===== src/rtl/alu_nibble_sequencer_if.sv =====
// Request/response bundle for alu_nibble_sequencer; acc_sel exists only with ALU_SEQ_ACCUM_EN.
interface alu_nibble_sequencer_if #(parameter int NIBBLES = 4);
  localparam int W = 4 * NIBBLES;

  logic         start;
  logic [2:0]   op;
  logic [W-1:0] a;
  logic [W-1:0] b;
  logic         carry_in;
`ifdef ALU_SEQ_ACCUM_EN
  logic         acc_sel;
`endif
  logic         busy;
  logic         done;
  logic [W-1:0] result;
  logic         carry_out;
  logic         overflow;
  logic         zero;
  logic         illegal_op;

`ifdef ALU_SEQ_ACCUM_EN
  modport master (output start, op, a, b, carry_in, acc_sel,
                  input  busy, done, result, carry_out, overflow, zero, illegal_op);
  modport slave  (input  start, op, a, b, carry_in, acc_sel,
                  output busy, done, result, carry_out, overflow, zero, illegal_op);
`else
  modport master (output start, op, a, b, carry_in,
                  input  busy, done, result, carry_out, overflow, zero, illegal_op);
  modport slave  (input  start, op, a, b, carry_in,
                  output busy, done, result, carry_out, overflow, zero, illegal_op);
`endif
endinterface


===== src/rtl/alu_nibble_sequencer.sv =====
// Runs 4*NIBBLES-bit ADD/SUB/AND/OR/XOR through one 4-bit ALU, LSB nibble first.
// Optional macro ALU_SEQ_ACCUM_EN: acc_sel=1 at start takes operand A from the result register.
module alu_nibble_sequencer #(
  parameter int NIBBLES = 4
) (
  input  logic                 clk,
  input  logic                 rst,
  alu_nibble_sequencer_if.slave bus
);
  localparam int W  = 4 * NIBBLES;
  localparam int KW = $clog2(NIBBLES);
  localparam logic [2:0] OP_ADD = 3'd0, OP_SUB = 3'd1, OP_AND = 3'd4,
                         OP_OR  = 3'd5, OP_XOR = 3'd6;

  typedef enum logic [1:0] {S_IDLE, S_RUN, S_DONE} state_t;

  state_t        r_state, w_next;
  logic [W-1:0]  r_a, r_beff, r_result, w_res_next, w_a_src;
  logic [2:0]    r_aluop;
  logic          r_arith, r_carry;
  logic [KW-1:0] r_k;
  logic          r_cout, r_ovf, r_zero, r_ill;
  logic          w_legal, w_accept, w_last, w_busy, w_done;
  logic [3:0]    w_alu_a, w_alu_b, w_alu_y;
  logic          w_alu_cin, w_alu_cout;

  assign w_legal  = (bus.op == OP_ADD) || (bus.op == OP_SUB) || (bus.op == OP_AND) ||
                    (bus.op == OP_OR)  || (bus.op == OP_XOR);
  assign w_accept = (r_state == S_IDLE) && bus.start;
  assign w_last   = (r_k == KW'(NIBBLES - 1));

`ifdef ALU_SEQ_ACCUM_EN
  assign w_a_src = bus.acc_sel ? r_result : bus.a;
`else
  assign w_a_src = bus.a;
`endif

  always_ff @(posedge clk) begin
    if (rst) r_state <= S_IDLE;
    else     r_state <= w_next;
  end

  always_comb begin
    w_next = r_state;
    case (r_state)
      S_IDLE:  if (bus.start) w_next = w_legal ? S_RUN : S_DONE;
      S_RUN:   if (w_last) w_next = S_DONE;
      S_DONE:  w_next = S_IDLE;
      default: w_next = S_IDLE;
    endcase
  end

  always_comb begin
    w_busy = 1'b0;
    w_done = 1'b0;
    case (r_state)
      S_RUN:   w_busy = 1'b1;
      S_DONE:  w_done = 1'b1;
      default: ;
    endcase
  end

  // 4-bit ALU slice; SUB arrives here already folded into ADD with inverted B and carry.
  assign w_alu_a   = r_a[4*r_k +: 4];
  assign w_alu_b   = r_beff[4*r_k +: 4];
  assign w_alu_cin = r_arith ? r_carry : 1'b0;

  always_comb begin
    w_alu_y    = 4'd0;
    w_alu_cout = 1'b0;
    case (r_aluop)
      OP_ADD:  {w_alu_cout, w_alu_y} = {1'b0, w_alu_a} + {1'b0, w_alu_b} + {4'd0, w_alu_cin};
      OP_AND:  w_alu_y = w_alu_a & w_alu_b;
      OP_OR:   w_alu_y = w_alu_a | w_alu_b;
      OP_XOR:  w_alu_y = w_alu_a ^ w_alu_b;
      default: ;
    endcase
  end

  always_comb begin
    w_res_next              = r_result;
    w_res_next[4*r_k +: 4]  = w_alu_y;
  end

  // Flags are loaded on the last RUN edge so they are valid alongside done.
  always_ff @(posedge clk) begin
    if (rst) begin
      r_a      <= '0;
      r_beff   <= '0;
      r_result <= '0;
      r_aluop  <= OP_ADD;
      r_arith  <= 1'b0;
      r_carry  <= 1'b0;
      r_k      <= '0;
      r_cout   <= 1'b0;
      r_ovf    <= 1'b0;
      r_zero   <= 1'b0;
      r_ill    <= 1'b0;
    end else if (w_accept) begin
      if (w_legal) begin
        r_a      <= w_a_src;
        r_beff   <= (bus.op == OP_SUB) ? ~bus.b : bus.b;
        r_aluop  <= (bus.op == OP_SUB) ? OP_ADD : bus.op;
        r_arith  <= (bus.op == OP_ADD) || (bus.op == OP_SUB);
        r_carry  <= (bus.op == OP_SUB) ? ~bus.carry_in : bus.carry_in;
        r_k      <= '0;
        r_result <= '0;
        r_cout   <= 1'b0;
        r_ovf    <= 1'b0;
        r_zero   <= 1'b0;
        r_ill    <= 1'b0;
      end else begin
        r_ill    <= 1'b1;
      end
    end else if (r_state == S_RUN) begin
      r_result <= w_res_next;
      r_carry  <= w_alu_cout;
      r_k      <= r_k + KW'(1);
      if (w_last) begin
        r_cout <= r_arith & w_alu_cout;
        r_ovf  <= r_arith && (r_a[W-1] == r_beff[W-1]) && (w_res_next[W-1] != r_a[W-1]);
        r_zero <= (w_res_next == '0);
      end
    end
  end

  assign bus.busy       = w_busy;
  assign bus.done       = w_done;
  assign bus.result     = r_result;
  assign bus.carry_out  = r_cout;
  assign bus.overflow   = r_ovf;
  assign bus.zero       = r_zero;
  assign bus.illegal_op = r_ill;
endmodule


===== src/flat_wrapper.sv =====
// flat-port wrapper written by rule: the top's interface ports become plain ports
module alu_nibble_sequencer_flat 
#(
  parameter int NIBBLES = 4
)
  (clk, rst, bus_start, bus_op, bus_a, bus_b, bus_carry_in, bus_busy, bus_done, bus_result, bus_carry_out, bus_overflow, bus_zero, bus_illegal_op);
  alu_nibble_sequencer_if #(.NIBBLES(NIBBLES)) bus_i ();
  input  logic clk;
  input  logic rst;
  input wire logic [$bits(bus_i.start)-1:0] bus_start;
  input wire logic [$bits(bus_i.op)-1:0] bus_op;
  input wire logic [$bits(bus_i.a)-1:0] bus_a;
  input wire logic [$bits(bus_i.b)-1:0] bus_b;
  input wire logic [$bits(bus_i.carry_in)-1:0] bus_carry_in;
  output wire logic [$bits(bus_i.busy)-1:0] bus_busy;
  output wire logic [$bits(bus_i.done)-1:0] bus_done;
  output wire logic [$bits(bus_i.result)-1:0] bus_result;
  output wire logic [$bits(bus_i.carry_out)-1:0] bus_carry_out;
  output wire logic [$bits(bus_i.overflow)-1:0] bus_overflow;
  output wire logic [$bits(bus_i.zero)-1:0] bus_zero;
  output wire logic [$bits(bus_i.illegal_op)-1:0] bus_illegal_op;
  assign bus_i.start = bus_start;
  assign bus_i.op = bus_op;
  assign bus_i.a = bus_a;
  assign bus_i.b = bus_b;
  assign bus_i.carry_in = bus_carry_in;
  assign bus_busy = bus_i.busy;
  assign bus_done = bus_i.done;
  assign bus_result = bus_i.result;
  assign bus_carry_out = bus_i.carry_out;
  assign bus_overflow = bus_i.overflow;
  assign bus_zero = bus_i.zero;
  assign bus_illegal_op = bus_i.illegal_op;
  alu_nibble_sequencer #(.NIBBLES(NIBBLES)) u_core (.clk(clk), .rst(rst), .bus(bus_i));
endmodule

===== config.mk =====
export PLATFORM = ihp-sg13g2
export DESIGN_NAME = alu_nibble_sequencer_flat
export DESIGN_NICKNAME = d
export VERILOG_FILES = /design/src/rtl/alu_nibble_sequencer_if.sv /design/src/rtl/alu_nibble_sequencer.sv /design/src/flat_wrapper.sv
export SDC_FILE = /design/constraint.sdc
export NUM_CORES = 1
export LEC_CHECK = 0
export ABC_AREA = 1
export BUFFER_PORTS_ARGS = -buffer_cell sg13g2_buf_4
export CAP_MARGIN = 15
export CORE_AREA = 17 17 115 190
export CTS_CLUSTER_DIAMETER = 200
export DETAILED_ROUTE_END_ITERATION = 10
export DIE_AREA = 0 0 132 207
export PLACE_DENSITY = 0.59
export SYNTH_ARGS = -nofsm -noshare
export SYNTH_HDL_FRONTEND = slang
export SYNTH_SLANG_ARGS = --single-unit

===== constraint.sdc =====
create_clock -name clk -period 1.7 [get_ports clk]
set_input_delay 0.085 -clock clk [delete_from_list [all_inputs] [get_ports clk]]
set_output_delay 0.085 -clock clk [all_outputs]
set_load 0.02 [all_outputs]

Yosys cells after proc, flatten, opt, wreduce, memory -nomap -nowiden --
Cells that the tools add are included.
Operators by class: equality and inequality tests 15, $add $sub $neg 4, muxes and demuxes 33, reductions and logical operators 17, shifts and indexed selects 4, bitwise logic cells 6
Operators with widths (number):
- 16-bit 2-to-1 mux | 4
- 4-bit negator with 34-bit output | 1
- 4-bit by 34-bit variable shift with 16-bit output, first input constant | 1
- 4-bit by 34-bit indexed part select with 16-bit output | 1
- 16-bit by 5-bit indexed part select with 4-bit output | 2
- 1-bit 2-to-1 mux | 19
- 3-bit == test, second input constant | 6
- 16-bit bitwise mux | 1
- 16-bit logical NOT | 1
- 16-bit inverter | 1
- 4-bit case mux with 4 select lines | 1
- 2-bit 2-to-1 mux | 6
- 3-bit logical NOT | 2
- 2-bit AND reduction | 3
- 4-bit by 4-bit adder with 5-bit output | 1
- 5-bit by 1-bit adder with 5-bit output | 1
- 4-bit AND | 1
- 2-bit == test, second input constant | 2
- 1-bit logical OR | 4
- 2-bit by 1-bit inequality test with 1-bit output, second input constant | 2
- 4-bit bitwise OR | 1
- 2-bit case mux with 2 select lines | 1
- 2-bit nonzero test | 2
- 4-bit bitwise XOR | 1
- 12 further kinds | 14
Storage, ports and cells: register bits 61, word-level logic and storage cells 91, bits of input ports 39

Logic depth before layout (Yosys ltp) --
Gate-level depths: netlist of the first run.
word-level depth 11, mapped depth 19, mapped depth without buffers 18

Least setup slack after synthesis of the first run --
Ideal clock, no wire load.
kind register -> register, start point reg u_core.r_k[1], end point reg u_core.r_zero (netlist: u_core.bus.zero), data arrival time 1.473 ns, setup time 0.124 ns, data required time 1.576 ns, clock period less this slack 1.597 ns, cell stages (with the launch flop) 18, setup slack 0.103 ns, cell sequence dfrbpq_1 > buf_16 > inv_4 > nor2_2 > buf_8 > nand2_1 > o21ai_1 > nor2_1 > nand2b_2 > nand2_2 > inv_2 > a221oi_1 > nand3_1 > nand2_2 > nand2_2 > nor2_2 > nand2_2 > a21oi_2
On the way: word-level cells in the longest chain between the ends 10, elaborated cells on any way between the ends 19
RTL lines:
- from (decl) | RTL line alu_nibble_sequencer.sv:21 | logic [KW-1:0] r_k;
- from (signal assigned) | RTL line alu_nibble_sequencer.sv:118 | r_k <= r_k + KW'(1);
- 16-bit by 5-bit indexed part select with 4-bit output (on tied branches) | RTL line alu_nibble_sequencer.sv:64, alu_nibble_sequencer.sv:65
- 4-bit by 4-bit adder with 5-bit output | RTL line alu_nibble_sequencer.sv:72 | OP_ADD: {w_alu_cout, w_alu_y} = {1'b0, w_alu_a} + {1'b0, w_alu_b} + {4'd0, w_alu_cin};
- 5-bit by 1-bit adder with 5-bit output | RTL line alu_nibble_sequencer.sv:72
- 4-bit case mux with 4 select lines | RTL line alu_nibble_sequencer.sv:71 | case (r_aluop)
- 4-bit by 34-bit indexed part select with 16-bit output | RTL line alu_nibble_sequencer.sv:82 | w_res_next[4*r_k +: 4] = w_alu_y;
- 16-bit bitwise mux | RTL line alu_nibble_sequencer.sv:82
- 16-bit logical NOT | RTL line alu_nibble_sequencer.sv:122 | r_zero <= (w_res_next == '0);
- 1-bit 2-to-1 mux | RTL line alu_nibble_sequencer.sv:119 | if (w_last) begin
- 1-bit 2-to-1 mux | RTL line alu_nibble_sequencer.sv:115 | end else if (r_state == S_RUN) begin
- 1-bit 2-to-1 mux | RTL line alu_nibble_sequencer.sv:99 | end else if (w_accept) begin
- to (signal assigned) | RTL line alu_nibble_sequencer.sv:122
- to (decl) | RTL line alu_nibble_sequencer.sv:22 | logic r_cout, r_ovf, r_zero, r_ill;
Parallel ways exist; a longest one is shown, timed or not. The select of a mux whose other input is x is not followed. A chain may end at the register's enable or synchronous reset.

Final worst setup path of the first run --
start point reg u_core.r_k[0], end point reg u_core.r_zero (netlist: u_core.bus.zero)
Same word-level chain as after synthesis.

==> results.json, run 1 <==
{
  "first_pass_iters": 5,
  "cts_buffers": 17,
  "antenna_found_initial": 0,
  "status": "complete, but fails checks",
  "path_max_fanout": 6,
  "rows": 45,
  "synth_cell_types": 29,
  "diodes": 0,
  "syn_area_um2": 6470,
  "io_pins": 61,
  "power_density_nw_per_um2": 486,
  "maxSlewHeadroom_pct": 87.5,
  "setup_slack_ns": -0.140,
  "crit_type": "reg2reg",
  "skew_ns": 0.00304,
  "cap_violations": 0,
  "hold_viol_final": 0,
  "die_h_um": 207,
  "synth_area_per_cell_um2": 14.1,
  "globalRouteTotalUtil_pct": 7.99,
  "cts_tree": "built",
  "fmax_ghz": 0.543,
  "cts_root_buf": "buf_8",
  "drive_gt1_share_pct": 20.6,
  "portBuffers": 60,
  "grt_setup_unrepaired": "true",
  "worstSetupEndpointType": "register",
  "vias_per_cell": 5.35,
  "first_global_vias": 3641,
  "stdcell_area_um2": 9560,
  "ys_seq_elements": 61,
  "clkTransAtPathRegs_ns": 0.03,
  "yosysTopAreaCell": "dfrbpq_1",
  "clkLatencyLatePin_ns": 0.29,
  "final_util_pct": 57.7,
  "syn_inst": 459,
  "cp.arrival_ns": 2.01,
  "slew_violations": 0,
  "synth_seq_area_share_pct": 46.2,
  "synth_most_common_cell": "a21oi_1",
  "wl_mm": 15.3,
  "place_congestion": 0.486,
  "yosys-top-cells-count": "73 x a21oi_1, 68 x nand2_1, 61 x dfrbpq_1, 48 x o21ai_1, 46 x inv_1",
  "synth_warnings": 1,
  "core_area_um2": 16600,
  "drc_errors": 0,
  "final_nets": 731,
  "fin_setup_tns_ns": -0.499,
  "startpoint_type": "register",
  "setup_viol": 8,
  "period_share_pct": 108,
  "tightest_slew_ns": 0.314,
  "die_x_um": 132,
  "ys_top_cells_by_area": "dfrbpq_1 46%, a21oi_1 10%, nand2_1 7.6%",
  "grt.overflow.total": 0,
  "dp.final_hpwl_mm": 12.3,
  "start_util_pct": 39.0,
  "hold_slack_ns": 0.0121,
  "leakagePower_uw": 0.507,
  "clock-sinks": 61,
  "ir_drop_mv": 7.22,
  "worstPathRequired_ns": 1.87,
  "num_vias": 3706,
  "grt_pass1_wl_mm": 23.7,
  "ant_nets": 0,
  "dieArea_um2": 27300,
  "syn_to_final_growth_pct": 47.9,
  "hold_path_class": "in2reg",
  "failed_checks": "fanout limit, setup timing",
  "dpl_cell_area_um2": 8140,
  "drv_fanout": 1,
  "h-tree-depth": 4,
  "tap_cells": 0,
  "drtIter0Drc": 196,
  "wl_per_cell_um": 22.1,
  "min_period_ns": 1.84,
  "cts_buffer_depth": 2,
  "synth_flop_cell": "dfrbpq_1",
  "synth_top_area_share_pct": 46.2,
  "grt_max_degree": 17
}
cell families after synthesis:
kind of cell | Yosys count | synth area share [%]
AOI/OAI and AO/OA | 132 | 18.9
xor gates and xnor gates | 17 | 3.82
buffers and inverters | 73 | 8.42
DFF | 61 | 46.2
other | 1 | 0.112
and+or+nand+nor | 175 | 22.5
critical path, cell delays in order (launching register included):
cell and delay [ns]:
dfrbpq_2 0.23, buf_8 0.10, buf_8 0.07, nor2_2 0.12, buf_2 0.12, nand2_2 0.04
o21ai_1 0.04, nor2_1 0.06, nand2b_2 0.12, nand2_2 0.05, inv_2 0.04, a221oi_1 0.13
buf_2 0.13, nand3_1 0.16, nand2_2 0.09, nand2_2 0.06, nor2_2 0.07, nand2_2 0.05
a21oi_2 0.05
layer usage:
metal   up-vias  global-route usage [%]  routed length, um
Metal5        -                       0                  6
Metal4        2                   0.555                873
Metal3       95                    9.93               5380
Metal2     1631                    23.4               9030
Metal1     1978                       -                  -
worst paths after layout:
path | cells after the start | endpoint | from | slack [ns]
setup / recovery | 18 | u_core.bus.zero$_SDFFE_PP0P_ | u_core.r_k[0]$_SDFFE_PP0P_ | -0.14
hold / removal | 3 | u_core.r_aluop[0]$_SDFFE_PP0P_ | bus_op[0] | 0.01
setup reg to reg | 18 | u_core.bus.zero$_SDFFE_PP0P_ | u_core.r_k[0]$_SDFFE_PP0P_ | -0.14
hold reg to reg | 2 | u_core.bus.carry_out$_SDFFE_PP0P_ | u_core.bus.carry_out$_SDFFE_PP0P_ | 0.31
metrics by stage:
stage                     setup slack (ns)  power (uW)  cells
after floorplan                      0.103        2400    519
after global placement              -0.290        2610    638
after detailed placement            -0.297        2610    638
after CTS                           -0.133        4630    685
after global routing                -0.299        4810    693
final                               -0.140        4640    693
where the power goes:
group          internal [uW]  switching, uW  total, uW
Combinational            273            315        588
Sequential              2060           44.3       2100
Clock                   1410            541       1950
Total                   3740            900       4640
cell type report:
cell class	instances	area [um2]
Tie cell	61	443
Inverter	48	272
Timing Repair Buffer	179	2050
Clock inverter	3	16.3
Clock buffer	17	749
Fill cell	924	7010
Multi-Input combinational cell	324	3040
Sequential cell	61	2990
flip-flops by register name, indices dropped and copies added (netlist names):
register               count
u_core.r_arith             1
u_core.bus.zero            1
u_core.r_aluop             3
u_core.bus.overflow        1
u_core.bus.carry_out       1
u_core.bus.result         16
u_core.r_beff             16
u_core.bus.illegal_op      1
u_core.r_carry             1
u_core.r_k                 2
u_core.r_a                16
u_core.r_state             2
layout by cell type (no fill, tap or decap):
| cell type | instances |
|---|---|
| nor3_2 | 1 |
| buf_16 | 16 |
| tiehi | 61 |
| and3_1 | 1 |
| a221oi_1 | 1 |
| nand4_1 | 1 |
| inv_1 | 47 |
| nand3_1 | 25 |
| nand2_1 | 54 |
| dfrbpq_2 | 2 |
| buf_1 | 80 |
| dfrbpq_1 | 59 |
| nand2b_2 | 1 |
| xnor2_1 | 16 |
| nor2_2 | 9 |
| nor2b_2 | 1 |
| nor3_1 | 9 |
| nor2b_1 | 10 |
| a21oi_1 | 66 |
| nand2_2 | 22 |
| a22oi_1 | 9 |
| dlygate4sd3_1 | 21 |
| inv_4 | 1 |
| nand2b_1 | 19 |
| buf_4 | 64 |
| buf_2 | 9 |
| a21oi_2 | 8 |
| o21ai_1 | 48 |
| inv_2 | 3 |
| buf_8 | 6 |
| nor2_1 | 22 |
| xor2_1 | 1 |
repair_timing:
action | CTS | global route
hold buffers | 21 | 0
gates cloned | 0 | 0
setup endpoints to repair | 14 | 17
resized for setup | 16 | 26
pin swaps | 6 | 24
setup buffers | 6 | 12
endpoints found under the hold margin | 24 | 0
Note: power is estimated with default switching activity, not from simulation.
==> inputs of run 2 (changes only) <==
Settings changed: CORE_AREA 17 17 115 190 to 17 17 146 149, DIE_AREA 0 0 132 207 to 0 0 163 166.
==> results.json, run 2 (synthesized netlist as in run 1, its figures left out) <==
{
  "status": "complete, but fails checks",
  "failed_checks": "fanout limit, setup timing",
  "cp.arrival_ns": 1.93,
  "clock-sinks": 61,
  "grt_pass1_wl_mm": 22.7,
  "ant_nets": 0,
  "die_h_um": 166,
  "min_period_ns": 1.72,
  "tightest_slew_ns": 0.531,
  "grt_setup_unrepaired": "true",
  "cts_tree": "built",
  "multi_input_area_um2": 3020,
  "numPlacedInstances": 631,
  "die_x_um": 163,
  "startpoint_type": "register",
  "rows": 34,
  "vias_per_cell": 5.11,
  "first_pass_iters": 4,
  "skew_ns": 0.00611,
  "grt.overflow.total": 0,
  "wl_metal2_mm": 7.63,
  "ir_drop_mv": 6.63,
  "final_nets": 729,
  "h-tree-depth": 4,
  "hold_path_class": "in2reg",
  "cts_root_buf": "buf_4",
  "metal4_length_um": 314,
  "hold_slack_ns": 0.0338,
  "stdcell_area_um2": 9200,
  "cap_violations": 0,
  "final_common_cell": "buf_1",
  "wl_metal3_mm": 5.90,
  "slew_violations": 0,
  "period_share_pct": 101,
  "drtIter0Drc": 141,
  "regArea_um2": 2990,
  "cts_buffer_depth": 2,
  "io_pins": 61,
  "drc_errors": 0,
  "cts_buffers": 17,
  "layout.cells.non_filler": 691,
  "globalRouteTotalUtil_pct": 7.33,
  "clkTransAtPathRegs_ns": 0.04,
  "tap_cells": 0,
  "fmax_ghz": 0.581,
  "setup_viol": 2,
  "layout_common_cells": "72 x buf_1, 64 x a21oi_1, 61 x buf_4, 61 x tiehi, 60 x nand2_1",
  "clkLatencyLatePin_ns": 0.33,
  "hold_viol_final": 0,
  "dp.final_hpwl_mm": 10.9,
  "antenna_found_initial": 0,
  "dpl_cell_area_um2": 8070,
  "start_util_pct": 39.1,
  "worstPathRequired_ns": 1.91,
  "portBuffers": 60,
  "first_global_vias": 3664,
  "grt_max_degree": 17,
  "drive_gt1_share_pct": 18.1,
  "worstSetupEndpointType": "register",
  "leakagePower_uw": 0.513,
  "wl_per_cell_um": 20.0,
  "syn_to_final_growth_pct": 42.3,
  "setup_slack_ns": -0.0198,
  "crit_type": "reg2reg",
  "core_area_um2": 16500,
  "fillCellCount": 954,
  "wl_mm": 13.8,
  "maxSlewHeadroom_pct": 78.8,
  "path_max_fanout": 6,
  "dieArea_um2": 27100,
  "place_congestion": 0.473,
  "diodes": 0,
  "fin_setup_tns_ns": -0.0331,
  "num_vias": 3534,
  "drv_fanout": 1,
  "power_density_nw_per_um2": 412
}
==> run 2: cell count changes in the layout (fill, tap and decap cells not counted), moves of 2 or more <==
cell	delta
a21oi_1	-2
a21oi_2	+2
buf_1	-8
buf_16	-16
buf_4	-3
buf_8	+11
dlygate4sd3_1	+15
inv_1	+2
inv_2	-2
nand2_1	+6
nand2_2	-6
nor2_1	+3
nor2_2	-3
==> run 2: layout make-up <==
class                   instances  share of cell area [%]
multi-input cells             324                    32.8
flip-flops and latches         61                    32.5
repair buffers                177                    22.6
tie cells                      61                    4.81
clock buffers                  17                    4.26
inverters                      48                    2.92
clock inverters                 3                   0.177
==> run 2: path summary, 6_finish.rpt <==
check / startpoint / endpoint / slack, ns / cells after the start
hold reg to reg: u_core.bus.overflow$_SDFFE_PP0P_ / u_core.bus.overflow$_SDFFE_PP0P_ / 0.31 / 2
setup / recovery: u_core.r_k[0]$_SDFFE_PP0P_ / u_core.bus.overflow$_SDFFE_PP0P_ / -0.02 / 16
hold / removal: bus_op[2] / u_core.r_aluop[2]$_SDFFE_PP0P_ / 0.03 / 5
setup reg to reg: u_core.r_k[0]$_SDFFE_PP0P_ / u_core.bus.overflow$_SDFFE_PP0P_ / -0.02 / 16
==> run 2: repair_timing <==
action | CTS | global route
pin swaps | 10 | 12
hold endpoints to repair | 38 | 1
hold buffers | 35 | 1
endpoints found under the setup margin | 10 | 12
setup buffers | 4 | 0
resized for setup | 10 | 15
==> run 2: worst max-delay path, cell delays in order (launching register included) <==
cell	delay (ns)
dfrbpq_2	0.22
buf_8	0.09
nand2_2	0.08
o21ai_1	0.18
nand2b_1	0.13
nand2_2	0.07
nand2_2	0.05
o21ai_1	0.07
nand2_2	0.06
nand2_2	0.05
nand2_2	0.04
nand3_1	0.14
nand3_1	0.13
nand2_2	0.07
nand2_1	0.04
nand3_1	0.09
a21oi_1	0.08
==> run 2: through the flow <==
stage	utilization [%]	worst slack (ns)	power (uW)
global placement	48.8	-0.109	2590
global route	55.7	-0.214	3960
detailed placement	48.8	-0.153	2590
CTS	55.2	-0.0411	3810
finish	55.7	-0.0198	3790
floorplan	-	0.103	2400
==> run 2: power by group <==
group | total, uW | switching, uW | internal (uW)
registers | 2100 | 41.7 | 2060
clock network | 1140 | 427 | 713
logic | 556 | 298 | 258
==> run 2: metal layers <==
| metal | vias up | global-route usage, % | share of wire, % |
|---|---|---|---|
| Metal4 | 0 | 0 | 2.3 |
| Metal2 | 1513 | 18.4 | 55 |
| Metal5 | - | 0 | 0 |
| Metal3 | 63 | 11.5 | 43 |
| Metal1 | 1958 | - | - |
==> inputs of run 3 (changes only) <==
Settings changed: PLACE_DENSITY 0.59 to 0.57.
Clock period 1.7 ns to 1.9 ns, I/O delays scaled along.
==> results.json, run 3 (synthesized netlist as in run 1, its figures left out) <==
{
  "drive_gt1_share_pct": 18.4,
  "diodes": 0,
  "grt-busiest-layer": "Metal2",
  "final_nets": 717,
  "portBuffers": 60,
  "startpoint_type": "register",
  "clkTransAtPathRegs_ns": 0.03,
  "tightest_slew_ns": 0.369,
  "drc_errors": 0,
  "tap_cells": 0,
  "first_global_vias": 3650,
  "skew_ns": 0.00444,
  "cts_tree": "built",
  "numPlacedInstances": 597,
  "hold_viol_final": 0,
  "vias_per_cell": 5.25,
  "leakagePower_uw": 0.513,
  "io_pins": 61,
  "place_worst_setup_slack_ns": -0.0283,
  "cts_buffer_depth": 2,
  "layout_common_cells": "68 x a21oi_1, 63 x buf_4, 61 x buf_1, 61 x tiehi",
  "start_util_pct": 39.1,
  "layout.cells.non_filler": 679,
  "h-tree-depth": 4,
  "grt.overflow.total": 0,
  "wl_mm": 13.9,
  "ir_drop_mv": 5.14,
  "worstSetupEndpointType": "register",
  "place_congestion": 0.485,
  "die_x_um": 163,
  "first_pass_iters": 4,
  "status": "complete, but fails checks",
  "drv_fanout": 1,
  "hold_slack_ns": 0.0428,
  "ant_nets": 0,
  "dp.final_hpwl_mm": 10.6,
  "core_area_um2": 16500,
  "hold_path_class": "in2reg",
  "die_h_um": 166,
  "dieArea_um2": 27100,
  "cp.arrival_ns": 2.05,
  "setup_viol": 0,
  "grt_max_degree": 17,
  "final_common_cell": "a21oi_1",
  "slew_violations": 0,
  "failed_checks": "fanout limit",
  "grt.metal3_usage_pct": 11.9,
  "fillCellCount": 972,
  "clock-sinks": 61,
  "syn_to_final_growth_pct": 41.3,
  "cts_root_buf": "buf_4",
  "maxSlewHeadroom_pct": 85.3,
  "num_vias": 3564,
  "setup_slack_ns": 0.0583,
  "crit_type": "reg2reg",
  "worstPathRequired_ns": 2.11,
  "wl_per_cell_um": 20.5,
  "grt_setup_unrepaired": "true",
  "cap_violations": 0,
  "fmax_ghz": 0.543,
  "rows": 34,
  "grt_util_metal4_pct": 0,
  "clkLatencyLatePin_ns": 0.33,
  "cts_buffers": 17,
  "path_max_fanout": 6,
  "drtIter0Drc": 168,
  "period_share_pct": 96.9,
  "antenna_found_initial": 0,
  "globalRouteTotalUtil_pct": 7.16,
  "grt_pass1_wl_mm": 22.4,
  "power_density_nw_per_um2": 370,
  "metal2_usage_pct": 17.3,
  "min_period_ns": 1.84
}
## run 3: per-stage QoR
stage	util (%)	cell area [um2]	TNS [ns]	total power [uW]
after global routing	55.3	9140	-0.220	3530
after floorplan	-	6900	0	2150
final	55.3	9140	0	3380
after global placement	47.3	7810	0	2290
after CTS	53.3	8810	0	3370
after detailed placement	47.3	7810	-0.0283	2290
## run 3: area by class of cell
| class | count | area [um2] | area share [%] |
|---|---|---|---|
| repair buffers | 165 | 2010 | 22.0 |
| flip-flops and latches | 61 | 2990 | 32.8 |
| clock buffers | 17 | 392 | 4.29 |
| inverters | 48 | 270 | 2.96 |
| clock inverters | 3 | 16.3 | 0.179 |
| tie cells | 61 | 443 | 4.85 |
| multi-input cells | 324 | 3010 | 32.9 |
## run 3: routing by layer
layer	up-vias	part of all wire [%]	wire length, um
Metal5	-	0.043	6
Metal4	2	1.8	249
Metal3	55	44	6150
Metal2	1568	54	7500
Metal1	1939	-	-
## run 3: critical path: stages, from the launching register on
cell and delay (ns):
dfrbpq_2 0.24, nor2_2 0.09, buf_2 0.10, buf_1 0.07, a22oi_1 0.10, nand3_1 0.12
nand2b_1 0.13, nand2_2 0.06, inv_2 0.03, a221oi_1 0.26, nand3_1 0.13, buf_2 0.12
nand2_2 0.05, nand2_2 0.06, nor2_2 0.06, nand2_2 0.05, a21oi_2 0.06
## run 3: final timing paths
| check | startpoint | endpoint | slack (ns) | cells past startpoint |
|---|---|---|---|---|
| worst max-delay path | u_core.r_k[1]$_SDFFE_PP0P_ | u_core.bus.zero$_SDFFE_PP0P_ | 0.06 | 16 |
| worst min register to register | u_core.r_a[5]$_SDFFE_PP0P_ | u_core.r_a[5]$_SDFFE_PP0P_ | 0.32 | 2 |
| worst max register to register | u_core.r_k[1]$_SDFFE_PP0P_ | u_core.bus.zero$_SDFFE_PP0P_ | 0.06 | 16 |
| worst min-delay path | bus_op[2] | u_core.r_aluop[2]$_SDFFE_PP0P_ | 0.04 | 5 |
## run 3: repair_timing
action / CTS / global route
pin swaps: 0 / 19
endpoints found under the setup margin: 1 / 9
hold endpoints to repair: 38 / 0
gates resized for setup: 2 / 30
setup buffers: 0 / 26
hold buffers: 36 / 0
## run 3: power by group
part           internal [uW]  total (uW)  switching [uW]
Clock                    637        1010             374
Combinational            227         490             263
Sequential              1840        1880            39.1
Total                   2700        3380             676
